--- src/rtl/slink_rx_lane_merge.sv ---
// slink_rx_lane_merge: waits for SDS on every active lane, then un-stripes the
// deskewed lane data into full NUM_LANES*DATA_WIDTH words for the link layer.
// With fewer active lanes, several beats are gathered into each output word.
module slink_rx_lane_merge #(
  parameter int NUM_LANES  = 4,
  parameter int DATA_WIDTH = 8
) (
  input  logic                            clk,
  input  logic                            reset,
  input  logic                            enable,
  input  logic                            deskew_locked,
  input  logic [2:0]                      active_lanes,
  input  logic [NUM_LANES*DATA_WIDTH-1:0] rx_data_in,
  input  logic [NUM_LANES-1:0]            rx_data_valid,
  input  logic [NUM_LANES-1:0]            rx_sds_seen,
  output logic [NUM_LANES*DATA_WIDTH-1:0] link_data,
  output logic                            link_valid,
  output logic                            lane_err,
  output logic [1:0]                      merge_state
);

  localparam int LOGN = (NUM_LANES > 1) ? $clog2(NUM_LANES) : 0;
  localparam int KW   = (NUM_LANES > 1) ? $clog2(NUM_LANES) : 1;
  localparam int W    = NUM_LANES * DATA_WIDTH;

  typedef enum logic [1:0] {IDLE = 2'd0, WAIT_SDS = 2'd1, DATA = 2'd2} state_t;

  state_t               state;
  logic [2:0]           lane_log;   // latched log2 of the active lane count
  logic [KW-1:0]        k;          // beat index within the current word
  logic [W-1:0]         acc;        // partially assembled word
  logic [2:0]           lane_log_in;
  logic [NUM_LANES-1:0] lane_mask;
  logic                 all_valid, any_valid, sds_all, last_beat;
  logic [W-1:0]         merged;

  assign merge_state = state;

  // A requested lane count wider than the link collapses to all lanes.
  assign lane_log_in = (int'(active_lanes) > LOGN) ? 3'(LOGN) : active_lanes;

  // Lanes below L take part; the rest are masked out of every decision.
  always_comb begin
    lane_mask = '0;
    for (int i = 0; i < NUM_LANES; i++)
      lane_mask[i] = (i < (1 << lane_log));
  end

  assign all_valid = &(rx_data_valid | ~lane_mask);
  assign any_valid = |(rx_data_valid & lane_mask);
  assign sds_all   = &(rx_sds_seen | ~lane_mask);
  assign last_beat = (int'(k) == (NUM_LANES >> lane_log) - 1);

  // Drop this beat's lanes into slots k*L .. k*L+L-1 of the accumulator.
  always_comb begin
    merged = acc;
    for (int j = 0; j < NUM_LANES; j++)
      if ((j >> lane_log) == int'(k))
        merged[j*DATA_WIDTH +: DATA_WIDTH] =
          rx_data_in[(j & ((1 << lane_log) - 1))*DATA_WIDTH +: DATA_WIDTH];
  end

  // Merge FSM with registered word output and sticky lane-disagreement flag.
  always_ff @(posedge clk or posedge reset) begin
    if (reset) begin
      state      <= IDLE;
      lane_log   <= '0;
      k          <= '0;
      acc        <= '0;
      link_data  <= '0;
      link_valid <= 1'b0;
      lane_err   <= 1'b0;
    end else begin
      link_valid <= 1'b0;
      if (!enable || !deskew_locked) begin
        // Any partial word is abandoned; it is cleared on the way back out of IDLE.
        state <= IDLE;
      end else begin
        case (state)
          IDLE: begin
            state    <= WAIT_SDS;
            lane_log <= lane_log_in;
            lane_err <= 1'b0;
            acc      <= '0;
            k        <= '0;
          end
          WAIT_SDS: begin
            if (sds_all) state <= DATA;
          end
          DATA: begin
            if (all_valid) begin
              if (last_beat) begin
                link_data  <= merged;
                link_valid <= 1'b1;
                acc        <= '0;
                k          <= '0;
              end else begin
                acc <= merged;
                k   <= k + 1'b1;
              end
            end else if (any_valid) begin
              lane_err <= 1'b1;
            end
          end
          default: state <= IDLE;
        endcase
      end
    end
  end

endmodule

--- config.mk ---
export PLATFORM = ihp-sg13g2
export DESIGN_NAME = slink_rx_lane_merge
export DESIGN_NICKNAME = d
export VERILOG_FILES = /design/src/rtl/slink_rx_lane_merge.sv
export SDC_FILE = /design/constraint.sdc
export NUM_CORES = 1
export LEC_CHECK = 0
export BUFFER_PORTS_ARGS = -buffer_cell sg13g2_buf_2
export CORE_ASPECT_RATIO = 0.6
export CORE_MARGIN = 24
export CORE_UTILIZATION = 55
export CTS_BUF_LIST = sg13g2_buf_16
export CTS_CLUSTER_DIAMETER = 120
export DETAILED_ROUTE_END_ITERATION = 8
export GPL_TIMING_DRIVEN = 0
export HOLD_SLACK_MARGIN = 0.03
export PLACE_DENSITY = 0.81
export SLEW_MARGIN = 40
export SYNTH_ARGS = -nofsm -noshare
export SYNTH_HDL_FRONTEND = slang
export SYNTH_SLANG_ARGS = --single-unit
export TNS_END_PERCENT = 1
--- constraint.sdc ---
create_clock -name clk -period 2.4 [get_ports clk]
set_input_delay 0.48 -clock clk [delete_from_list [all_inputs] [get_ports clk]]
set_output_delay 0.48 -clock clk [all_outputs]
set_load 0.01 [all_outputs]
Yosys cells after proc, flatten, opt, wreduce, memory -nomap -nowiden
Cells that the tools add are included.
Widths: inputs -> output; s select.
{"block": "word_totals", "reg_bits": 73, "latch_bits": 0, "mem_bits_rw": 0, "romBits": 0, "input_bits": 47, "out_inout_bits": 36, "word_cells": 75, "n_memories": 0}
{"block": "classes", "n_addsub": 3, "mul": 0, "div_mod_pow": 0, "n_lt_le_gt_ge": 5, "n_eq_ne": 12, "shift": 9, "mux": 21, "bitwise_logic": 5, "n_reduce_logical": 13}
{"cell": "$eq 32x3->1", "count": 4}
{"cell": "$lt 3x32->1 const A", "count": 2}
{"cell": "$mux 32", "count": 2}
{"cell": "$pmux 32 s2", "count": 1}
{"cell": "$shiftx 32x6->8", "count": 2}
{"cell": "$shr 1x3->32 const A", "count": 2}
{"cell": "$shr 2x3->32 const A", "count": 2}
{"cell": "$eq 3x32->1", "count": 1}
{"cell": "$lt 1x32->1 const A", "count": 1}
{"cell": "$lt 2x32->1 const A", "count": 1}
{"cell": "$mux 8", "count": 4}
{"cell": "$shiftx 32x5->8", "count": 1}
{"cell": "$shl 1x3->32 const A", "count": 1}
{"cell": "$shr 3x3->32 const A", "count": 1}
{"cell": "$sub 32x2->32 const B", "count": 1}
{"cell": "$reduce_and 4->1", "count": 3}
{"cell": "$mux 2", "count": 4}
{"cell": "$ne 2x2->1 const B", "count": 4}
{"cell": "$or 4x4->4", "count": 2}
{"cell": "$reduce_and 7->1", "count": 1}
{"cell": "$mux 1", "count": 6}
{"cell": "$pmux 2 s3", "count": 1}
{"cell": "$and 4x4->4", "count": 1}
{"cell": "$not 4->4", "count": 1}
{"cell": "17 further kinds", "count": 19}

Longest topological paths before layout
Gate-level depths: netlist (run 1).
{"block": "logic_depth", "ltp_word": 8, "depth_mapped": 9, "ltp_nobuf": 6}

Worst setup path after synthesis (run 1)
Ideal clock, no wire load.
{"block": "synth_path", "path_type": "input -> register", "start": "input deskew_locked", "end": "register link_data[0]", "setup_time_ns": 0.122, "t_arrival_ns": 1.332, "t_required_ns": 2.278, "path_slack_ns": 0.946, "stages": 8, "path_buffers": 2, "path_cell_list": "nand2_1 -> nor2_1 -> nand4_1 -> buf_2 -> nand2b_1 -> buf_4 -> inv_4 -> mux2_1"}
{"block": "synth_between", "elab_chain_cells": 4}
{"element": "start, declared", "line_no": "11", "rtl": "input logic deskew_locked,"}
{"element": "$logic_not 1->1", "line_no": "75", "rtl": "if (!enable || !deskew_locked) begin"}
{"element": "$logic_or 1x1->1", "line_no": "75"}
{"element": "$not 1->1 (no line)"}
{"element": "$reduce_and 7->1 (no line)"}
{"element": "end signal, assigned", "line_no": "93", "rtl": "link_data <= merged;"}
{"element": "end, declared", "line_no": "16", "rtl": "output logic [NUM_LANES*DATA_WIDTH-1:0] link_data,"}
No other way between the ends.
A chain may end at the register's enable or synchronous reset.

Worst setup path in the final report (run 1)
{"block": "layout_path", "start": "input deskew_locked", "end": "register link_data[1]"}
Same word-level chain as after synthesis.

==> summary.txt, run 1 <==
Outcome
  – Status: complete, but fails checks
  – Failing checks: fanout limit

Layout
  – Share of cells above drive strength 1: between 20% and 30%
  – Diodes inserted: 0
  – Layout area overhead: 26.6%
  – Final Cell Area: 8700 µm²
  – Commonest non-fill, non-tap cell in the layout: o21ai_1
  – Core Util, Final: 72.7%
  – Final Net Count: roughly 590
  – Commonest non-fill, non-tap cells in the layout: o21ai_1 (124), buf_2 (85), dfrbpq_1 (72)

Floorplan
  – DIE HEIGHT: approximately 130 µm
  – Tap cells: 0
  – CORE AREA: between 10000 and 15000 µm²
  – Die area: approximately 26000 µm²
  – DIE WIDTH: 192 µm
  – Rows: 22
  – Initial Util: 57.4%
  – I/O pin cnt: 83

Detailed routing
  – Total number of vias: roughly 3.6k
  – Initial DRC Count: 318
  – Drt total wl: roughly 17 mm
  – Drt wl/cell: ~30 µm
  – Drt first pass iters: 4
  – Number of remaining DRC errors: 0
  – DRT antenna net count: 0
  – Avg Vias per Cell: roughly 6.5

Timing
  – Max-fanout violation count: 1
  – Worst-margin pin slew: just under 0.5 ns
  – RSZ-0062 raised after global routing: false
  – Final hold violation count: 0
  – Max-Slew Margin vs Limit: just over 80%
  – Slew Viols, Final: 0
  – Final Setup Violations: 0
  – Final period utilization: between 70 and 80%
  – Minimum clock period: ~1.8 ns
  – Final setup skew: around 0.013 ns
  – Peak Freq: about 0.56 GHz

Placement
  – Port Buffers: ~80
  – Gpl congestion: 0.535
  – HPWL after DPL: 13.1 mm
  – Placement Cell Area: a little under 8000 µm²

Logic synthesis
  – Post-Syn Instances: a little over 400
  – Synth Register Bits: 72
  – Synth unique cells: 28
  – Post-Syn Area: 6870 µm²
  – Register area share after synthesis: 51.3%
  – Share of the synthesized area in the top cell type: 51.3%
  – Synthesis Warnings: 1
  – Synth area leaders: dfrbpq_1 (51%), o21ai_1 (16%), mux2_1 (11%)
  – Syn Area/Cell: about 17 µm²
  – Post-synthesis net count: between 400 and 500
  – Yosys top cell by area: dfrbpq_1

Critical path
  – Slowest CP cell: nor2_1
  – Cell breakdown of the critical path: buf_2, nand2_1, nor2_1, nand4_1, buf_2, nand2b_1, buf_4, inv_4, buf_1, mux2_1
  – WP buf/inv: 5
  – Max FO, Critical Path: 8
  – Slowest cell delay on critical path: about 0.22 ns
  – Critical path launch point type: primary input
  – Worst setup EP type: flip-flop
  – Top delay family on crit path: simple AND/OR/NAND/NOR gates
  – Top cell by count, worst path: buf_2
  – Critical Path RT: around 2.5 ns
  – Setup CP Type: primary input to flip-flop
  – Crit path DAT: between 1.5 and 2 ns

Clocking
  – Clk buf depth: 2
  – Post-CTS Setup Inserts: 0
  – Clock slew at reported path FFs: roughly 0.02 ns
  – Worst skew pair latency: about 0.21 ns
  – Inserted Clock Buffers: 17
  – # resized after CTS: 0
  – Post-CTS Hold Fix Bufs: 0
  – # clock sinks: just over 70
  – H-tree lvl count: 4
  – CTS tree: built
  – Root buffer cell: buf_16

GRT
  – Initial antenna violation count: 0
  – Vias in the first global route: approximately 3.7k
  – Total GRT Usage: about 8.9%
  – First-pass GRT wire length: roughly 25 mm
  – Gr ovfl total: 0
  – Largest net degree at the start of global routing: 17

Power
  – Leak pwr: roughly 0.28 µW
  – Final Power: about 3400 µW
  – Power Dens Cells: just under 400 nW/µm²
  – Worst VDD drop: roughly 5.2 mV

Min path
  – HP Class: flip-flop to flip-flop

Run
  – # Max-Cap Violations: 0
-- worst min-delay path, cell delays in order (launching register included) --
cell,delay (ns)
dfrbpq_1,0.17
o21ai_1,0.04
o21ai_1,0.04
-- final cells by class --
cell class | instances | area [µm²]
Buffer | 29 | 276
Clock buffer | 17 | 771
Clock inverter | 8 | 43.5
Fill cell | 504 | 3270
Inverter | 24 | 136
Multi-Input combinational cell | 282 | 2940
Sequential cell | 72 | 3530
Timing Repair Buffer | 119 | 1010
-- final timing paths --
kind | start | to | slack [ns] | cells after the start
worst min-delay path | link_data[29]$_DFFE_PP0P_ | link_data[29]$_DFFE_PP0P_ | 0.29 | 2
worst min register to register | link_data[29]$_DFFE_PP0P_ | link_data[29]$_DFFE_PP0P_ | 0.29 | 2
min in group asynchronous | reset | link_data[27]$_DFFE_PP0P_ | 0.74 | 3
max in group asynchronous | reset | acc[31]$_DFFE_PP0P_ | 1.08 | 5
worst max register to register | lane_log[0]$_DFFE_PP0P_ | link_data[1]$_DFFE_PP0P_ | 0.71 | 10
worst max-delay path | deskew_locked | link_data[1]$_DFFE_PP0P_ | 0.63 | 10
-- cell usage after synthesis --
library cell and number:
nor3_2 1, or2_1 1, nor2_2 2, nand3_1 12
and3_2 1, dfrbpq_1 72, a21o_1 1, and2_1 16
a22oi_1 9, nor2_1 4, o21ai_1 124, mux2_1 40
xnor2_1 1, and4_1 3, nor3_1 2, a21oi_2 1
nand3b_1 1, nand2_1 25, inv_4 1, buf_2 3
nor2b_1 3, nand4_1 1, a21oi_1 21, buf_8 1
nand2b_1 13, buf_1 19, buf_4 6, inv_1 23
-- through the flow --
stage / setup slack, ns / hold WS [ns] / std cells / TNS [ns]
after global routing: 0.530 / 0.304 / 551 / 0
after global placement: -0.0393 / 0.274 / 489 / -1.17
after floorplan: 0.458 / 0.270 / 407 / 0
final: 0.626 / 0.287 / 551 / 0
after detailed placement: 0.426 / 0.285 / 526 / 0
after CTS: 0.641 / 0.292 / 551 / 0
-- where the power goes --
part,internal (µW),switching (µW),total [µW]
logic,140,201,341
clock network,1030,411,1440
registers,1650,6.64,1660
-- metal layers --
metal,wire length [µm],global-route usage (%)
Metal2,8120,21.4
Metal3,7920,14.8
Metal4,760,0.141
Metal5,48,0
-- flip-flops by register name (all words and copies together) (netlist names) --
register / flops
lane_log: 2
link_data: 32
merge_state: 2
link_valid: 1
k: 2
acc: 32
lane_err: 1
-- cells by family after synthesis --
family / count (synthesis) / synth area share (%)
XOR/XNOR: 1 / 0.211
AO/OA/AOI/OAI: 156 / 21.0
multiplexers: 40 / 10.6
AND/OR/NAND/NOR: 85 / 11.0
flip-flops: 72 / 51.3
buffers and inverters: 53 / 5.99
Note: power is estimated with default switching activity, not from simulation.
==> inputs of run 2 (changes only) <==
--- a/config.mk
+++ b/config.mk
@@ -8,13 +8,13 @@
 export BUFFER_PORTS_ARGS = -buffer_cell sg13g2_buf_2
 export CORE_ASPECT_RATIO = 0.6
 export CORE_MARGIN = 24
-export CORE_UTILIZATION = 55
+export CORE_UTILIZATION = 50
 export CTS_BUF_LIST = sg13g2_buf_16
 export CTS_CLUSTER_DIAMETER = 120
 export DETAILED_ROUTE_END_ITERATION = 8
 export GPL_TIMING_DRIVEN = 0
 export HOLD_SLACK_MARGIN = 0.03
-export PLACE_DENSITY = 0.81
+export PLACE_DENSITY = 0.78
 export SLEW_MARGIN = 40
 export SYNTH_ARGS = -nofsm -noshare
 export SYNTH_HDL_FRONTEND = slang
==> constraint.sdc (replaced) <==
create_clock -name clk -period 1.5 [get_ports clk]
set_input_delay 0.3 -clock clk [delete_from_list [all_inputs] [get_ports clk]]
set_output_delay 0.3 -clock clk [all_outputs]
set_load 0.01 [all_outputs]
==> summary.txt, run 2 (synthesis gave the netlist of run 1 again) <==
Outcome
  – Status: complete, but fails checks
  – Failing checks: fanout limit

GRT
  – Total GRT Usage: 8.19% (-0.71 points)
  – First-pass GRT wire length: 25.3 mm (-0.11%)
  – Initial antenna violation count: 0 (unchanged)
  – Gr ovfl total: 0 (unchanged)
  – Vias in the first global route: 3711 (-0.35%)
  – Largest net degree at the start of global routing: 17 (unchanged)

Critical path
  – Cell breakdown of the critical path: buf_8, nor2b_1, o21ai_1, nand4_1, buf_4, nand2b_1, buf_4, inv_4, buf_2, mux2_1
  – Slowest cell delay on critical path: 0.19 ns (-0.03 ns)
  – WP buf/inv: 5 (unchanged)
  – Critical path launch point type: flip-flop
  – Worst reg2reg path startpoint: lane_log[0]$_DFFE_PP0P_
  – Critical Path RT: 1.58 ns (-0.90 ns)
  – Worst setup EP type: flip-flop
  – Worst reg2reg path depth: 10 (unchanged)
  – Max FO, Critical Path: 8 (unchanged)
  – Setup CP Type: flip-flop to flip-flop
  – FF-to-FF setup slack: 0.04 ns (-0.67 ns)
  – Crit path DAT: 1.55 ns (-0.31 ns)
  – Top delay family on crit path: buffers and inverters
  – Top cell by count, worst path: buf_4
  – Slowest CP cell: mux2_1
  – Reg-to-reg endpoint: link_data[0]$_DFFE_PP0P_

Timing
  – Max-Slew Margin vs Limit: 89.0% (+8.5 points)
  – Minimum clock period: roughly 1.5 ns
  – Peak Freq: 0.683 GHz
  – Final Setup Violations: 0 (unchanged)
  – Slew Viols, Final: 0 (unchanged)
  – Final hold violation count: 0 (unchanged)
  – Max-fanout violation count: 1 (unchanged)
  – Final period utilization: between 90% and 100%
  – Worst-margin pin slew: 0.275 ns (-0.213 ns)
  – Final setup skew: 0.00828 ns (-0.00432 ns)

Layout
  – Share of cells above drive strength 1: 23.5% (+2.6 points)
  – Diodes inserted: 0 (unchanged)
  – Largest regs: acc: 32 flops, link_data: 32 flops
  – Commonest non-fill, non-tap cell in the layout: o21ai_1
  – Layout area overhead: 28.2%
  – Final Cell Area: 8820 µm² (+1.3%)
  – Commonest non-fill, non-tap cells in the layout: o21ai_1 (124), buf_2 (92), dfrbpq_1 (72)
  – Final Net Count: 598 (+1.0%)

Power
  – Leak pwr: 0.343 µW (+23%)
  – Clock power share: 41.9% (about the same)
  – Switching Power: 1010 µW (+63%)
  – Sequential share of power: 48.0% (-0.2 points)
  – Worst VDD drop: 13.3 mV (+160%)
  – Power Dens Cells: 627 nW/µm² (+59%)
  – Cell-internal power: 4520 µW (+60%)
  – Logic pwr share: 10.1% (+0.2 points)
  – Final Power: 5530 µW (+61%)
  – Switching Share: 18.2% (+0.22 points)

Clocking
  – Clk buf depth: 2 (unchanged)
  – # clock sinks: 72 (unchanged)
  – CTS tree: built
  – Inserted Clock Buffers: 17 (unchanged)
  – Post-CTS Hold Fix Bufs: 0 (unchanged)
  – Root buffer cell: buf_16
  – Clock slew at reported path FFs: 0.02 ns (about the same)
  – Worst skew pair latency: 0.22 ns (about the same)
  – H-tree lvl count: 4 (unchanged)

Min path
  – Hold Crit Depth: 2 (unchanged)
  – Hold Startpoint: enable
  – Worst hold path endpoint: merge_state[0]$_DFFE_PP0P_
  – HP Class: primary input to flip-flop

Placement
  – Placement Cell Area: 7890 µm² (about the same)
  – Gpl congestion: 0.537 (+0.32%)
  – Port Buffers: 82 (unchanged)
  – HPWL after DPL: 13.2 mm (+0.73%)

Floorplan
  – DIE WIDTH: 199 µm (+3.7%)
  – Die area: 27700 µm² (+6.9%)
  – Initial Util: 52.3% (-5.1 points)
  – Tap cells: 0 (unchanged)
  – Rows: 23 (+4.5%)
  – I/O pin cnt: 83 (unchanged)
  – CORE AREA: 13100 µm² (+9.8%)
  – DIE HEIGHT: 139 µm (+3.1%)

Detailed routing
  – Metal3 WL: 7.84 mm (-0.98%)
  – DRT antenna net count: 0 (unchanged)
  – Avg Vias per Cell: 6.48 (+0.31%)
  – WL Metal2: 8.37 mm (+3.1%)
  – Drt total wl: 17.1 mm (+1.5%)
  – Number of remaining DRC errors: 0 (unchanged)
  – Drt first pass iters: 4 (unchanged)
  – Total number of vias: 3607 (+1.4%)
  – WL Metal4: 862 µm (+13%)
  – Initial DRC Count: 311 (-2.2%)
  – Drt wl/cell: 30.7 µm (+0.38%)

Run
  – # Max-Cap Violations: 0 (unchanged)
[run 2: routing by layer]
| metal | share of wire, % | vias up | GRT usage [%] |
|---|---|---|---|
| Metal2 | 49 | 1684 | 19.4 |
| Metal3 | 46 | 140 | 13.8 |
| Metal5 | 0.13 | - | 0 |
| Metal1 | - | 1781 | - |
| Metal4 | 5.0 | 2 | 0 |
[run 2: power groups by stage]
stage / Combinational, µW / Clock [µW] / Sequential (µW)
5_1_grt: 605 / 2430 / 2650
3_5_place_dp: 532 / 0 / 2670
3_3_place_gp: 492 / 0 / 2670
6_report: 558 / 2320 / 2650
2_1_floorplan: 332 / 0 / 2680
4_1_cts: 543 / 2350 / 2650
[run 2: what timing repair did]
| item | CTS | global route |
|---|---|---|
| setup buffers | 1 | 5 |
| pin swaps | 1 | 5 |
| resized for setup | 5 | 12 |
| endpoints found under the setup margin | 61 | 64 |
[run 2: stage by stage]
| step | utilization, % | setup WS (ns) | setup TNS (ns) | hold WS [ns] | std cells |
|---|---|---|---|---|---|
| floorplan | - | 0.226 | 0 | 0.270 | 407 |
| global placement | 58.0 | -0.0373 | -0.382 | 0.276 | 489 |
| detailed placement | 60.0 | -0.280 | -8.68 | 0.285 | 526 |
| CTS | 66.4 | -0.0472 | -0.124 | 0.240 | 552 |
| global route | 67.1 | -0.0240 | -0.121 | 0.249 | 557 |
| finish | 67.1 | 0.0357 | 0 | 0.256 | 557 |
[run 2: layout make-up]
type / count / area, µm²
repair buffers: 125 / 1100
fillers: 616 / 4330
clock inverters: 8 / 43.5
inverters: 24 / 138
multi-input cells: 282 / 2950
flip-flops and latches: 72 / 3530
plain buffers: 29 / 283
clock buffers: 17 / 771
[run 2: how the worst max path moves through the flow]
stage                                 start                        to  slack, ns  depth (start not counted)
floorplan                     deskew_locked  link_data[0]$_DFFE_PP0P_       0.23                          8
global placement              deskew_locked  link_data[5]$_DFFE_PP0P_      -0.04                          9
detailed placement            deskew_locked  link_data[0]$_DFFE_PP0P_      -0.28                         10
CTS                        k[0]$_DFFE_PP0P_       acc[21]$_DFFE_PP0P_      -0.05                          7
global route        lane_log[0]$_DFFE_PP0P_  link_data[0]$_DFFE_PP0P_      -0.02                         10
finish              lane_log[0]$_DFFE_PP0P_  link_data[0]$_DFFE_PP0P_       0.04                         10
==> inputs of run 3 (changes only) <==
--- a/config.mk
+++ b/config.mk
@@ -6,7 +6,6 @@
 export NUM_CORES = 1
 export LEC_CHECK = 0
 export BUFFER_PORTS_ARGS = -buffer_cell sg13g2_buf_2
-export CORE_ASPECT_RATIO = 0.6
 export CORE_MARGIN = 24
 export CORE_UTILIZATION = 50
 export CTS_BUF_LIST = sg13g2_buf_16
==> summary.txt, run 3 (synthesis gave the netlist of run 1 again) <==
Detailed routing
  – Metal3 WL: 6.67 mm (-15%)
  – WL Metal4: 1.12 mm (+29%)
  – Avg Vias per Cell: 6.64 (+2.6%)
  – Number of remaining DRC errors: 0 (unchanged)
  – Initial DRC Count: 321 (+3.2%)
  – Drt total wl: 17.1 mm (+0.25%)
  – Drt first pass iters: 5 (+1)
  – Drt wl/cell: 30.9 µm (+0.61%)
  – DRT antenna net count: 0 (unchanged)
  – Max layer used: Metal5
  – WL Metal2: 9.34 mm (+12%)
  – Total number of vias: 3687 (+2.2%)

Critical path
  – Worst setup EP type: flip-flop
  – Crit path DAT: 1.52 ns (-0.03 ns)
  – Max FO, Critical Path: 8 (unchanged)
  – FF-to-FF setup slack: 0.08 ns (+0.04 ns)
  – Critical path launch point type: flip-flop
  – Setup CP Type: flip-flop to flip-flop
  – Critical Path RT: 1.59 ns (about the same)

Layout
  – Fillers: 637 (+3.4%)
  – Layout area overhead: 28.3% (about the same)
  – Seq. cell area: 3530 µm² (unchanged)
  – Commonest non-fill, non-tap cell in the layout: o21ai_1
  – Area of the multi-input gates: 2950 µm² (-0.12%)
  – Commonest non-fill, non-tap cells in the layout: o21ai_1 (124), buf_2 (89), dfrbpq_1 (72)
  – Largest regs: acc: 32 flops, link_data: 32 flops
  – Fin cells: 555 (-0.36%)
  – Share of cells above drive strength 1: 23.6% (+0.085 points)
  – Diodes inserted: 0 (unchanged)
  – Final Cell Area: 8820 µm² (about the same)
  – Final Net Count: 596 (-0.33%)

Clocking
  – CTS tree: built
  – Root buffer cell: buf_16
  – Worst skew pair latency: 0.22 ns (about the same)
  – Post-CTS Hold Fix Bufs: 0 (unchanged)
  – Clk buf depth: 2 (unchanged)
  – Clock slew at reported path FFs: 0.02 ns (about the same)
  – # clock sinks: 72 (unchanged)
  – Inserted Clock Buffers: 17 (unchanged)
  – H-tree lvl count: 4 (unchanged)

GRT
  – Gr ovfl total: 0 (unchanged)
  – First-pass GRT wire length: 25.3 mm (about the same)
  – Vias in the first global route: 3546 (-4.4%)
  – Largest net degree at the start of global routing: 17 (unchanged)
  – Total GRT Usage: 8.61% (+0.42 points)
  – Initial antenna violation count: 0 (unchanged)

Power
  – Power Dens Cells: 628 nW/µm² (+0.18%)
  – Final Power: 5540 µW (+0.24%)
  – Leak pwr: 0.347 µW (+1.3%)
  – Worst VDD drop: 14.9 mV (+12%)

Placement
  – Placed cell count: 526 (unchanged)
  – HPWL after DPL: 12.8 mm (-2.9%)
  – Gpl congestion: 0.512 (-4.6%)
  – Placement Cell Area: 7890 µm² (unchanged)
  – Port Buffers: 82 (unchanged)
  – Pre-CTS setup slack: -0.238 ns (+0.0424 ns)

Timing
  – Max-Slew Margin vs Limit: 88.6% (-0.40 points)
  – Final period utilization: 94.8% (-2.8 points)
  – Final worst-path setup slack: 0.0775 ns (+0.0418 ns)
  – Final setup skew: 0.00604 ns (-0.00223 ns)
  – Final Setup Violations: 0 (unchanged)
  – Minimum clock period: 1.42 ns (-0.0418 ns)
  – Max-fanout violation count: 1 (unchanged)
  – Worst-margin pin slew: 0.285 ns (+0.0101 ns)
  – Slew Viols, Final: 0 (unchanged)
  – Peak Freq: 0.703 GHz (+2.9%)
  – RSZ-0062 raised after global routing: false
  – Final hold violation count: 0 (unchanged)

Floorplan
  – CORE AREA: 13300 µm² (+1.0%)
  – DIE HEIGHT: 165 µm (+19%)
  – Initial Util: 51.8% (-0.54 points)
  – Die area: 27300 µm² (-1.3%)
  – I/O pin cnt: 83 (unchanged)
  – DIE WIDTH: 165 µm (-17%)
  – Rows: 30 (+30%)
  – Tap cells: 0 (unchanged)

Run
  – # Max-Cap Violations: 0 (unchanged)

Min path
  – HP Class: primary input to flip-flop

Outcome
  – Failing checks: fanout limit
  – Status: complete, but fails checks
==> run 3: cell count changes in the layout (fill, tap and decap cells not counted), sizes merged <==
cell	previous run	this run
buf	171	169
==> run 3: layout make-up <==
class                      instances  area share (%)
buffer                            28            3.27
clock buffer                      17            8.74
clock inverter                     8           0.494
inverter                          24            1.56
multi-input combinational        282            33.4
sequential                        72            40.0
timing repair buffer             124            12.5
==> run 3: worst paths after layout <==
kind | startpoint | endpoint | cells past startpoint
setup / recovery | lane_log[0]$_DFFE_PP0P_ | link_data[3]$_DFFE_PP0P_ | 10
hold / removal | enable | merge_state[0]$_DFFE_PP0P_ | 2
setup reg to reg | lane_log[0]$_DFFE_PP0P_ | link_data[3]$_DFFE_PP0P_ | 10
hold reg to reg | link_data[29]$_DFFE_PP0P_ | link_data[29]$_DFFE_PP0P_ | 2
max in group asynchronous | reset | acc[1]$_DFFE_PP0P_ | 5
min in group asynchronous | reset | link_data[4]$_DFFE_PP0P_ | 3
==> run 3: routing by layer <==
layer / GRT usage [%] / up-vias
Metal1: - / 1783
Metal2: 24.3 / 1709
Metal3: 11.5 / 193
Metal4: 0.0841 / 2
Metal5: 0 / -
==> run 3: worst max-delay path, stage by stage, from the launching register on <==
cell	delay (ns)
dfrbpq_1	0.18
buf_8	0.09
nor2b_1	0.07
o21ai_1	0.17
nand4_1	0.15
buf_4	0.13
nand2b_1	0.10
buf_8	0.10
inv_4	0.03
buf_4	0.11
mux2_1	0.17
==> run 3: through the flow <==
| stage | utilization (%) | hold slack, ns | TNS (ns) |
|---|---|---|---|
| 6_report | 66.4 | 0.256 | 0 |
| 5_1_grt | 66.4 | 0.249 | 0 |
| 4_1_cts | 65.8 | 0.248 | 0 |
| 3_5_place_dp | 59.4 | 0.284 | -7.37 |
| 3_3_place_gp | 57.4 | 0.275 | -0.448 |
| 2_1_floorplan | - | 0.270 | 0 |
==> run 3: report_power, final <==
| group | internal (µW) | switching [µW] | total [µW] |
|---|---|---|---|
| clock | 1650 | 675 | 2320 |
| combinational | 238 | 329 | 568 |
| sequential | 2640 | 10.9 | 2650 |
| total | 4530 | 1010 | 5540 |
==> run 3: repair_timing <==
| item | 4_1_cts | 5_1_grt |
|---|---|---|
| setup buffers | 0 | 5 |
| setup endpoints to repair | 54 | 50 |
| hold endpoints to repair | 0 | 0 |
| pin swaps | 0 | 8 |
| gates resized for setup | 13 | 11 |
